## src/rtl/eth_tx_pkg.sv

```systemverilog
// Shared Ethernet transmit constants, FSM state encoding and GMII output bundle.
package eth_tx_pkg;

  localparam logic [7:0]  PREAMBLE_BYTE = 8'h55;
  localparam logic [7:0]  SFD_BYTE      = 8'hD5;
  localparam logic [31:0] CRC_POLY      = 32'hEDB88320;
  localparam logic [31:0] CRC_INIT      = 32'hFFFFFFFF;
  localparam logic [31:0] CRC_RESIDUE   = 32'hDEBB20E3;

  // Depth of the input delay line: 7 preamble cycles + 1 SFD cycle.
  localparam int DLY_STAGES = 8;

  typedef enum logic [2:0] {
    IDLE,
    PREAMBLE,
    DATA,
    PAD,
    FCS,
    IFG
  } state_t;

  typedef struct packed {
    logic [7:0] txd;
    logic       en;
    logic       er;
  } gmii_tx_t;

endpackage

```

## src/rtl/crc32_d8.sv

```systemverilog
// Combinational byte-wide CRC-32 step (reflected polynomial, LSB first).
module crc32_d8
  import eth_tx_pkg::*;
(
  input  logic [31:0] crc_in,
  input  logic [7:0]  data,
  output logic [31:0] crc_out
);

  // Fold the byte into the low bits, then run eight serial shift/xor steps.
  always_comb begin
    logic [31:0] c;
    c = crc_in ^ {24'h0, data};
    for (int i = 0; i < 8; i++) begin
      c = c[0] ? ((c >> 1) ^ CRC_POLY) : (c >> 1);
    end
    crc_out = c;
  end

endmodule

```

## src/rtl/gmii_tx_framer.sv

```systemverilog
// GMII transmit framer: preamble/SFD, delayed data, zero pad, CRC-32 FCS, IFG.
module gmii_tx_framer
  import eth_tx_pkg::*;
#(
  parameter int PREAMBLE_LEN = 7,
  parameter int MIN_FRAME    = 60,
  parameter int MAX_FRAME    = 1514,
  parameter int IFG_BYTES    = 12
) (
  input  logic       CLK,
  input  logic       RST,
  input  logic [7:0] IN_DATA,
  input  logic       IN_DATA_VLD,
  output logic       TX_READY,
  output logic [7:0] GMII_TXD,
  output logic       GMII_TX_EN,
  output logic       GMII_TX_ER,
  output logic       FRAME_DONE,
  output logic       OVERRUN
);

  localparam logic [10:0] MIN_C = 11'(MIN_FRAME);
  localparam logic [10:0] MAX_C = 11'(MAX_FRAME);
  localparam logic [3:0]  PRE_C = 4'(PREAMBLE_LEN);
  localparam logic [7:0]  IFG_C = 8'(IFG_BYTES);

  state_t                        state;
  gmii_tx_t                      tx;
  logic                          vld_q;
  logic                          drop;
  logic [DLY_STAGES:1]           vld_pipe;
  logic [DLY_STAGES:1][7:0]      dat_pipe;
  logic                          tap_vld;
  logic [7:0]                    tap_dat;
  logic                          start;
  logic                          accept;
  logic                          reject;
  logic                          in_vld;
  logic [31:0]                   crc;
  logic [31:0]                   crc_nxt;
  logic [31:0]                   fcs_word;
  logic [7:0]                    crc_feed;
  logic [7:0]                    fcs_byte;
  logic [10:0]                   cnt;
  logic [10:0]                   cnt_inc;
  logic [3:0]                    pre_cnt;
  logic [1:0]                    fcs_idx;
  logic [7:0]                    ifg_cnt;

  assign tap_vld  = vld_pipe[DLY_STAGES];
  assign tap_dat  = dat_pipe[DLY_STAGES];
  assign start    = IN_DATA_VLD & ~vld_q;
  assign accept   = start & (state == IDLE);
  assign reject   = start & (state != IDLE);
  // A rejected frame never enters the delay line, from its first byte on.
  assign in_vld   = IN_DATA_VLD & ~drop & ~reject;

  // Pad cycles feed zeros; the register only advances on DATA/PAD bytes.
  assign crc_feed = (state == DATA && tap_vld) ? tap_dat : 8'h00;
  assign fcs_word = ~crc;
  assign fcs_byte = fcs_word[{fcs_idx, 3'b000} +: 8];
  assign cnt_inc  = (cnt == 11'h7FF) ? cnt : cnt + 11'd1;

  crc32_d8 u_crc (
    .crc_in  (crc),
    .data    (crc_feed),
    .crc_out (crc_nxt)
  );

  // Input edge detect, overrun drop window and the preamble-absorbing delay line.
  always_ff @(posedge CLK or negedge RST) begin
    if (!RST) begin
      vld_q    <= 1'b0;
      drop     <= 1'b0;
      vld_pipe <= '0;
      dat_pipe <= '0;
      OVERRUN  <= 1'b0;
    end else begin
      vld_q    <= IN_DATA_VLD;
      OVERRUN  <= reject;
      if (reject)            drop <= 1'b1;
      else if (!IN_DATA_VLD) drop <= 1'b0;
      vld_pipe <= {vld_pipe[DLY_STAGES-1:1], in_vld};
      dat_pipe <= {dat_pipe[DLY_STAGES-1:1], IN_DATA};
    end
  end

  // Framing FSM; every GMII output and status flag is registered here.
  always_ff @(posedge CLK or negedge RST) begin
    if (!RST) begin
      state      <= IDLE;
      tx         <= '0;
      TX_READY   <= 1'b1;
      FRAME_DONE <= 1'b0;
      crc        <= CRC_INIT;
      cnt        <= '0;
      pre_cnt    <= '0;
      fcs_idx    <= '0;
      ifg_cnt    <= '0;
    end else begin
      FRAME_DONE <= 1'b0;
      case (state)
        IDLE: begin
          tx <= '0;
          if (accept) begin
            // First preamble byte goes out on the accepting edge.
            state    <= PREAMBLE;
            tx       <= {PREAMBLE_BYTE, 1'b1, 1'b0};
            pre_cnt  <= 4'd1;
            crc      <= CRC_INIT;
            cnt      <= '0;
            fcs_idx  <= '0;
            TX_READY <= 1'b0;
          end
        end
        PREAMBLE: begin
          if (pre_cnt < PRE_C) begin
            tx      <= {PREAMBLE_BYTE, 1'b1, 1'b0};
            pre_cnt <= pre_cnt + 4'd1;
          end else begin
            tx    <= {SFD_BYTE, 1'b1, 1'b0};
            state <= DATA;
          end
        end
        DATA: begin
          if (tap_vld) begin
            // Oversize frames go out whole but flagged from byte MAX_FRAME+1.
            tx  <= {tap_dat, 1'b1, cnt >= MAX_C};
            crc <= crc_nxt;
            cnt <= cnt_inc;
          end else if (cnt < MIN_C) begin
            tx    <= {8'h00, 1'b1, 1'b0};
            crc   <= crc_nxt;
            cnt   <= cnt_inc;
            state <= PAD;
          end else begin
            tx      <= {fcs_word[7:0], 1'b1, cnt > MAX_C};
            fcs_idx <= 2'd1;
            state   <= FCS;
          end
        end
        PAD: begin
          if (cnt < MIN_C) begin
            tx  <= {8'h00, 1'b1, 1'b0};
            crc <= crc_nxt;
            cnt <= cnt_inc;
          end else begin
            tx      <= {fcs_word[7:0], 1'b1, 1'b0};
            fcs_idx <= 2'd1;
            state   <= FCS;
          end
        end
        FCS: begin
          tx      <= {fcs_byte, 1'b1, cnt > MAX_C};
          fcs_idx <= fcs_idx + 2'd1;
          if (fcs_idx == 2'd3) begin
            state   <= IFG;
            ifg_cnt <= '0;
          end
        end
        IFG: begin
          tx <= '0;
          if (ifg_cnt == IFG_C) begin
            state      <= IDLE;
            FRAME_DONE <= 1'b1;
            TX_READY   <= 1'b1;
          end else begin
            ifg_cnt <= ifg_cnt + 8'd1;
          end
        end
        default: begin
          state    <= IDLE;
          tx       <= '0;
          TX_READY <= 1'b1;
        end
      endcase
    end
  end

  assign GMII_TXD   = tx.txd;
  assign GMII_TX_EN = tx.en;
  assign GMII_TX_ER = tx.er;

endmodule

```

## config.mk

```make
export PLATFORM = asap7
export DESIGN_NAME = gmii_tx_framer
export DESIGN_NICKNAME = d
export VERILOG_FILES = /design/src/rtl/eth_tx_pkg.sv /design/src/rtl/crc32_d8.sv /design/src/rtl/gmii_tx_framer.sv
export SDC_FILE = /design/constraint.sdc
export NUM_CORES = 1
export LEC_CHECK = 0
export BUFFER_PORTS_ARGS = -buffer_cell BUFx4_ASAP7_75t_R
export CAP_MARGIN = 30
export CORE_UTILIZATION = 30
export CORNER = TC
export CTS_BUF_LIST = BUFx4_ASAP7_75t_R BUFx8_ASAP7_75t_R
export DETAILED_ROUTE_END_ITERATION = 6
export GPL_TIMING_DRIVEN = 0
export PLACE_DENSITY_LB_ADDON = 0.25
export RECOVER_POWER = 50
export REMOVE_ABC_BUFFERS = 1
export SLEW_MARGIN = 15
export SYNTH_ARGS = -nofsm -noshare
export SYNTH_HDL_FRONTEND = slang
export SYNTH_SLANG_ARGS = --single-unit
```

## constraint.sdc

```tcl
# times in ps, capacitances in fF
create_clock -name CLK -period 863 [get_ports CLK]
set_clock_uncertainty 20 [all_clocks]
set_input_delay 43.15 -clock CLK [delete_from_list [all_inputs] [get_ports CLK]]
set_output_delay 43.15 -clock CLK [all_outputs]
set_load 2 [all_outputs]
```

==> qor.yml, run 1 <==
grt:
  grt_max_degree: 59
  grt_use_m2: 0.127
  grt_pass1_vias: 5594
  track_usage: 0.0560
  gr-total-overflow: 0
  grt.m4_usage: 0.0156
  grt-busiest-layer: "M2"
  grt_pass1_wl_mm: 2.88
  grtUsagem3: 0.116
clocking:
  cts_root_buffer: "BUFx4"
  ctsHtreeMaxLevel: 4
  numCtsBuffers: 17
  insertion_delay_ps: 81
  hold_buffers: 39
  tritoncts: "built"
  postCtsSetupRepairBufs: 0
  cts_resized: 0
  cts.path.max_buffers: 2
  clock_sink_count: 147
  cts.clk_slew.worst_paths_ps: 18
setup_path:
  r2r-end: "crc[21]$_DFFE_PN1P_"
  cp_cell_sequence: "INVx1 > OR4x1 > NOR2x1 > XNOR2x2 > XNOR2x2 > XNOR2x2 > XNOR2x2 > AOI22x1"
  crit_end: "crc[21]$_DFFE_PN1P_"
  r2r_cells: 8
  critPathMaxFanout: 13
  criticalPathCategory: "flop to flop"
  cp_top_family: "XOR/XNOR gates"
  slowest_stage: "DFFASRHQNx1"
  path_common_cell: "XNOR2x2"
  cp-end-kind: "flop"
  arrival_ps: 553
  startpoint: "state[0]$_DFFE_PN0P_"
  path_buf_inv: 1
  cp.depth: 8
  worstPathRequired_ps: 901
  timing.rr.start: "state[0]$_DFFE_PN0P_"
  r2r_slack_ps: 348
  cp-start-kind: "flop"
  crit_path_max_incr_delay_ps: 99
outcome:
  status: "finished clean"
pwr:
  p_int_mw: 0.672
  power_leakage_nw: 73.5
  p_sw_mw: 0.435
  power.share.sequential: 0.269
  power.density_nw_per_um2: 9180
  switching_share: 0.393
  vdd_drop_max_mv: 2.85
  p_comb_frac: 0.585
  clkPwrFrac: 0.146
route:
  viasPerCell: 6.27
  antenna_left: 0
  wl_m4_um: 97
  num_vias: 5991
  dr_wl_m3_um: 946
  drt_iter0_drc: 146
  drt_wl_total_mm: 1.78
  wl_per_cell_um: 1.86
  dr.pass1.iters: 3
  drc_errors: 0
  m2_length_um: 712
die:
  start_util: 0.303
  die_y_um: 20.2
  std_cell_rows: 67
  io_pins: 24
  die_width_um: 20.2
  core_area_um2: 328
  die_area_um2: 409
cells_and_area:
  multi_input_area_um2: 38.1
  drive_above_1_share: 0.274
  fillerInstances: 1567
  nNetsFinal: 819
  diodes: 0
  fin_util: 0.367
  area_delta_synth_final_pct: 21.0
  stdcell_count: 955
  fin_area_um2: 121
  final-seq-area_um2: 55.7
placed_design:
  place_congestion: 0.550
  dp.cells: 883
  portBuffers: 23
  hpwl_mm: 1.23
  placed_area_um2: 113
run:
  drv_cap: 0
logic_synthesis:
  synth_ff_type: "DFFASRHQNx1"
  synth-seq-cells: 147
  netlist_instances: 588
  synth_warnings: 1
  synth_async_sr_flop_share: 1.00
  ys_seq_area_frac: 0.559
  ys_types: 36
  syn_area_per_cell_um2: 0.169
  syn_area_um2: 99.6
timing:
  rsz0062_at_grt: "false"
  relSlewSlack: 0.188
  finalSetupViolCount: 0
  maxSlewViolCount: 0
  hold_violations: 0
  worstMarginPinSlew_ps: 260
  fin_crit_ps: 515
  fmax_mhz: 1940
  setup-tns-final_ps: 0
  timing.final.crit_share: 0.597
worst_hold_path:
  worstHoldPathType: "input port to flop"
[cells in the mapped netlist, drive strengths merged (13+ instances only)]
| library cell | n | share of area |
|---|---|---|
| AND2 | 19 | 0.017 |
| AND3 | 15 | 0.013 |
| AO21 | 37 | 0.032 |
| AO221 | 13 | 0.019 |
| AOI22 | 20 | 0.029 |
| BUF | 16 | 0.013 |
| DFFASRHQN | 147 | 0.56 |
| INV | 101 | 0.045 |
| NAND2 | 21 | 0.018 |
| NOR2 | 16 | 0.014 |
| OA21 | 18 | 0.018 |
| OR3 | 17 | 0.015 |
| XNOR2 | 58 | 0.095 |
| XOR2 | 17 | 0.027 |
[power groups by stage]
| stage | registers [mW] | clock network (mW) | logic, mW |
|---|---|---|---|
| final | 0.298 | 0.162 | 0.647 |
| after global routing | 0.302 | 0.172 | 0.675 |
| after CTS | 0.298 | 0.165 | 0.650 |
| after detailed placement | 0.302 | 0 | 0.646 |
| after global placement | 0.303 | 0 | 0.632 |
| after floorplan | 0.293 | 0 | 0.555 |
[cell usage in the layout (no fill, tap or decap), types with 18 or more instances in the layout]
cell / netlist / layout
INVx1: 98 / 98
AO21x1: 37 / 37
XNOR2x2: 48 / 48
AOI22x1: 20 / 20
BUFx4: 0 / 24
DFFASRHQNx1: 147 / 147
NAND2x1: 21 / 21
BUFx2: 13 / 42
TIEHIx1: 1 / 147
AND2x2: 18 / 18
OA21x2: 18 / 18
[per-stage QoR]
step | hold WS, ps | total power [mW] | setup WS, ps
2_1_floorplan | -3.52 | 0.848 | 382
3_5_place_dp | 27.1 | 0.948 | 349
3_3_place_gp | 26.7 | 0.935 | 297
5_1_grt | 12.4 | 1.15 | 335
6_report | 18.0 | 1.11 | 348
4_1_cts | 2.76 | 1.11 | 350
[cells by family (layout without fill, tap and decap cells)]
logic type	after synthesis	count (layout)	synth area share
AND/OR/NAND/NOR	120	120	0.112
other	1	147	0.000439
buffers and inverters	117	204	0.0578
flip-flops	147	147	0.559
XOR/XNOR	75	75	0.122
AO/OA/AOI/OAI	128	128	0.148
[how the worst min path moves through the flow]
stage	start	end	slack (ps)	depth (start not counted)
2_1_floorplan	RST	TX_READY$_DFFE_PN1P_	-4	0
3_3_place_gp	dat_pipe[45]$_DFF_PN0_	dat_pipe[53]$_DFF_PN0_	27	1
3_5_place_dp	dat_pipe[2]$_DFF_PN0_	dat_pipe[10]$_DFF_PN0_	27	1
4_1_cts	IN_DATA_VLD	vld_q$_DFF_PN0_	3	4
5_1_grt	IN_DATA[4]	dat_pipe[4]$_DFF_PN0_	12	5
6_report	IN_DATA[1]	dat_pipe[1]$_DFF_PN0_	18	5
[worst reg2reg max path, stage delays in order, from the launching register on]
cell	delay [ps]
DFFASRHQNx1	99
INVx1	59
OR4x1	94
NOR2x1	36
XNOR2x2	47
XNOR2x2	50
XNOR2x2	38
XNOR2x2	38
AOI22x1	14
[final cells by class]
type	instances	area share
Sequential cell	147	0.462
Multi-Input combinational cell	323	0.316
Tie cell	147	0.0533
Timing Repair Buffer	71	0.0521
Inverter	101	0.0370
Tap cell	134	0.0324
Clock buffer	17	0.0241
Clock inverter	15	0.0227
[flip-flops by register name, summed over array words and instances (netlist names), 4 cells and up]
register  flops
cnt          11
ifg_cnt       8
crc          32
pre_cnt       4
vld_pipe      8
dat_pipe     56
GMII_TXD      8
tap_dat       8
[metal layers]
| layer | share of wire | vias up |
|---|---|---|
| M1 | - | 2219 |
| M2 | 0.40 | 3526 |
| M3 | 0.53 | 219 |
| M4 | 0.054 | 27 |
| M5 | 0.014 | 0 |
| M6 | 0 | 0 |
| M7 | 0 | - |
Power figures use the tool's default switching activity.
==> run 2: changes to the inputs <==
==> constraint.sdc (replaced) <==
# times in ps, capacitances in fF
create_clock -name CLK -period 440 [get_ports CLK]
set_clock_uncertainty 20 [all_clocks]
set_input_delay 22 -clock CLK [delete_from_list [all_inputs] [get_ports CLK]]
set_output_delay 22 -clock CLK [all_outputs]
set_load 2 [all_outputs]
==> run 2 against run 1 <==
Net effect: setup slack got worse by 330 ps; combinational power is 100% higher; die area is the same; final cell count rose by 1.9%; utilization increased by 0.46 points; highest routed layer unchanged.
==> qor.yml, run 2 (synthesized netlist as in run 1, its figures left out) <==
outcome:
  status: "finished clean"  # unchanged
timing:
  hold_violations: 0  # unchanged
  timing.final.crit_share: 0.970  # was 0.597
  maxSlewViolCount: 0  # unchanged
  fmax_mhz: 2340  # was 1940 MHz
  worstMarginPinSlew_ps: 261  # was 260 ps
  rsz0062_at_grt: "false"  # unchanged
  fin_crit_ps: 427  # was 515 ps
  relSlewSlack: 0.184  # was 0.188
  finalSetupViolCount: 0  # unchanged
route:
  antenna_left: 0  # unchanged
  dr.pass1.iters: 3  # unchanged
  num_vias: 6063  # was 5991
  drc_errors: 0  # unchanged
  viasPerCell: 6.23  # was 6.27
  drt_wl_total_mm: 1.78  # about the same
  drt_iter0_drc: 164  # was 146
  wl_per_cell_um: 1.83  # was 1.86 µm
setup_path:
  cp-start-kind: "flop"  # unchanged
  r2r_cells: 7  # was 8
  worstPathRequired_ps: 480  # was 901 ps
  critPathMaxFanout: 10  # was 13
  criticalPathCategory: "flop to flop"  # unchanged
  path_common_cell: "BUFx6f"  # was XNOR2x2
  crit_path_max_incr_delay_ps: 81  # was 99 ps
  cp-end-kind: "flop"  # unchanged
  slowest_stage: "DFFASRHQNx1"  # unchanged
  cp_cell_sequence: "OR4x1 > AND3x1 > OR3x1 > NAND2x1 > BUFx6f > BUFx6f > AO221x1"  # was INVx1 > OR4x1 > NOR2x1 > XNOR2x2 > XNOR2x2 > XNOR2x2 > XNOR2x2 > AOI22x1
  arrival_ps: 467  # was 553 ps
cells_and_area:
  stdcell_count: 973  # was 955
  layout_common_cells: "DFFASRHQNx1, TIEHIx1, INVx1"  # unchanged
  nNetsFinal: 837  # was 819
  multi_input_area_um2: 38.1  # about the same
  area_delta_synth_final_pct: 22.5  # was 21.0%
  fillerInstances: 1577  # was 1567
  drive_above_1_share: 0.292  # was 0.274
  largest_reg_flops: 56  # unchanged
  largest_register: "dat_pipe"  # unchanged
  top_regs: "dat_pipe (56), crc (32), cnt (11)"  # unchanged
  diodes: 0  # unchanged
  final-seq-area_um2: 55.7  # unchanged
grt:
  grt_pass1_wl_mm: 2.90  # was 2.88 mm
  grt_max_degree: 59  # unchanged
  gr-total-overflow: 0  # unchanged
  grt_pass1_vias: 5629  # was 5594
  track_usage: 0.0563  # was 0.0560
placed_design:
  hpwl_mm: 1.23  # unchanged
  dp.cells: 883  # unchanged
  place_congestion: 0.550  # unchanged
  portBuffers: 23  # unchanged
clocking:
  ctsHtreeMaxLevel: 4  # unchanged
  tritoncts: "built"  # unchanged
  insertion_delay_ps: 80  # was 81 ps
  numCtsBuffers: 17  # unchanged
  cts.clk_slew.worst_paths_ps: 19  # was 18 ps
  cts_root_buffer: "BUFx4"  # unchanged
  cts.path.max_buffers: 2  # unchanged
  clock_sink_count: 147  # unchanged
worst_hold_path:
  hold_depth: 6  # was 5
  worstHoldPathType: "input port to flop"  # unchanged
pwr:
  power_leakage_nw: 75.2  # was 73.5 nW
  p_total_mw: 2.19  # was 1.11 mW
  vdd_drop_max_mv: 5.58  # was 2.85 mV
  power.density_nw_per_um2: 17900  # was 9180 nW/µm²
run:
  drv_cap: 0  # unchanged
die:
  core_area_um2: 328  # unchanged
  std_cell_rows: 67  # unchanged
  die_y_um: 20.2  # unchanged
  die_area_um2: 409  # unchanged
  start_util: 0.303  # unchanged
  io_pins: 24  # unchanged
  die_width_um: 20.2  # unchanged
-- run 2: per-layer routing --
metal | vias up | track usage | routed length (µm)
M4 | 24 | 0.0156 | 94
M3 | 205 | 0.116 | 938
M6 | 0 | 0 | 0
M1 | 2256 | - | -
M7 | - | 0 | 0
M2 | 3578 | 0.128 | 724
M5 | 0 | 0.0143 | 26
-- run 2: per-stage QoR --
step	hold slack, ps	instance area [µm²]	setup slack (ps)	TNS [ps]	utilization
final	13.9	122	13.1	0	0.372
after CTS	5.52	123	15.3	0	0.374
after global placement	14.5	111	-126	-2717	0.338
after floorplan	-24.7	105	-40.6	-222	-
after global routing	7.78	122	2.38	0	0.372
after detailed placement	14.6	113	-73.7	-1033	0.343
-- run 2: repair_timing --
action / in CTS / in global routing
endpoints found under the setup margin: 30 / 0
hold buffers: 50 / 0
hold endpoints to repair: 100 / 0
resized for setup: 2 / 0
setup buffers: 8 / 0
-- run 2: critical path, delay by kind of cell (launching register included) --
family | cells | cell delay [ps]
and+or+nand+nor | 4 | 204
AOI/OAI and AO/OA | 1 | 30
DFF | 1 | 81
buffers and inverters | 2 | 65
-- run 2: where the power goes --
| group | switching (mW) | internal [mW] | leakage, nW |
|---|---|---|---|
| Sequential | 0.0916 | 0.480 | 25.7 |
| Combinational | 0.594 | 0.704 | 43.8 |
| Clock | 0.170 | 0.146 | 5.73 |
-- run 2: layout make-up --
| type | instances | area share |
|---|---|---|
| flip-flops and latches | 147 | 0.457 |
| multi-input cells | 323 | 0.312 |
| repair buffers | 89 | 0.0637 |
| tie cells | 147 | 0.0527 |
| inverters | 101 | 0.0367 |
| well taps | 134 | 0.0320 |
| clock buffers | 17 | 0.0238 |
| clock inverters | 15 | 0.0225 |
-- run 2: path summary, 6_finish.rpt --
path,startpoint,endpoint,slack [ps]
min in group asynchronous,RST,GMII_TXD[5]$_DFF_PN0_,29
hold / removal,IN_DATA[1],dat_pipe[1]$_DFF_PN0_,14
setup reg to reg,cnt[2]$_DFFE_PN0P_,crc[29]$_DFFE_PN1P_,13
setup / recovery,cnt[2]$_DFFE_PN0P_,crc[29]$_DFFE_PN1P_,13
hold reg to reg,dat_pipe[54]$_DFF_PN0_,tap_dat[6]$_DFF_PN0_,21
max in group asynchronous,RST,dat_pipe[8]$_DFF_PN0_,127
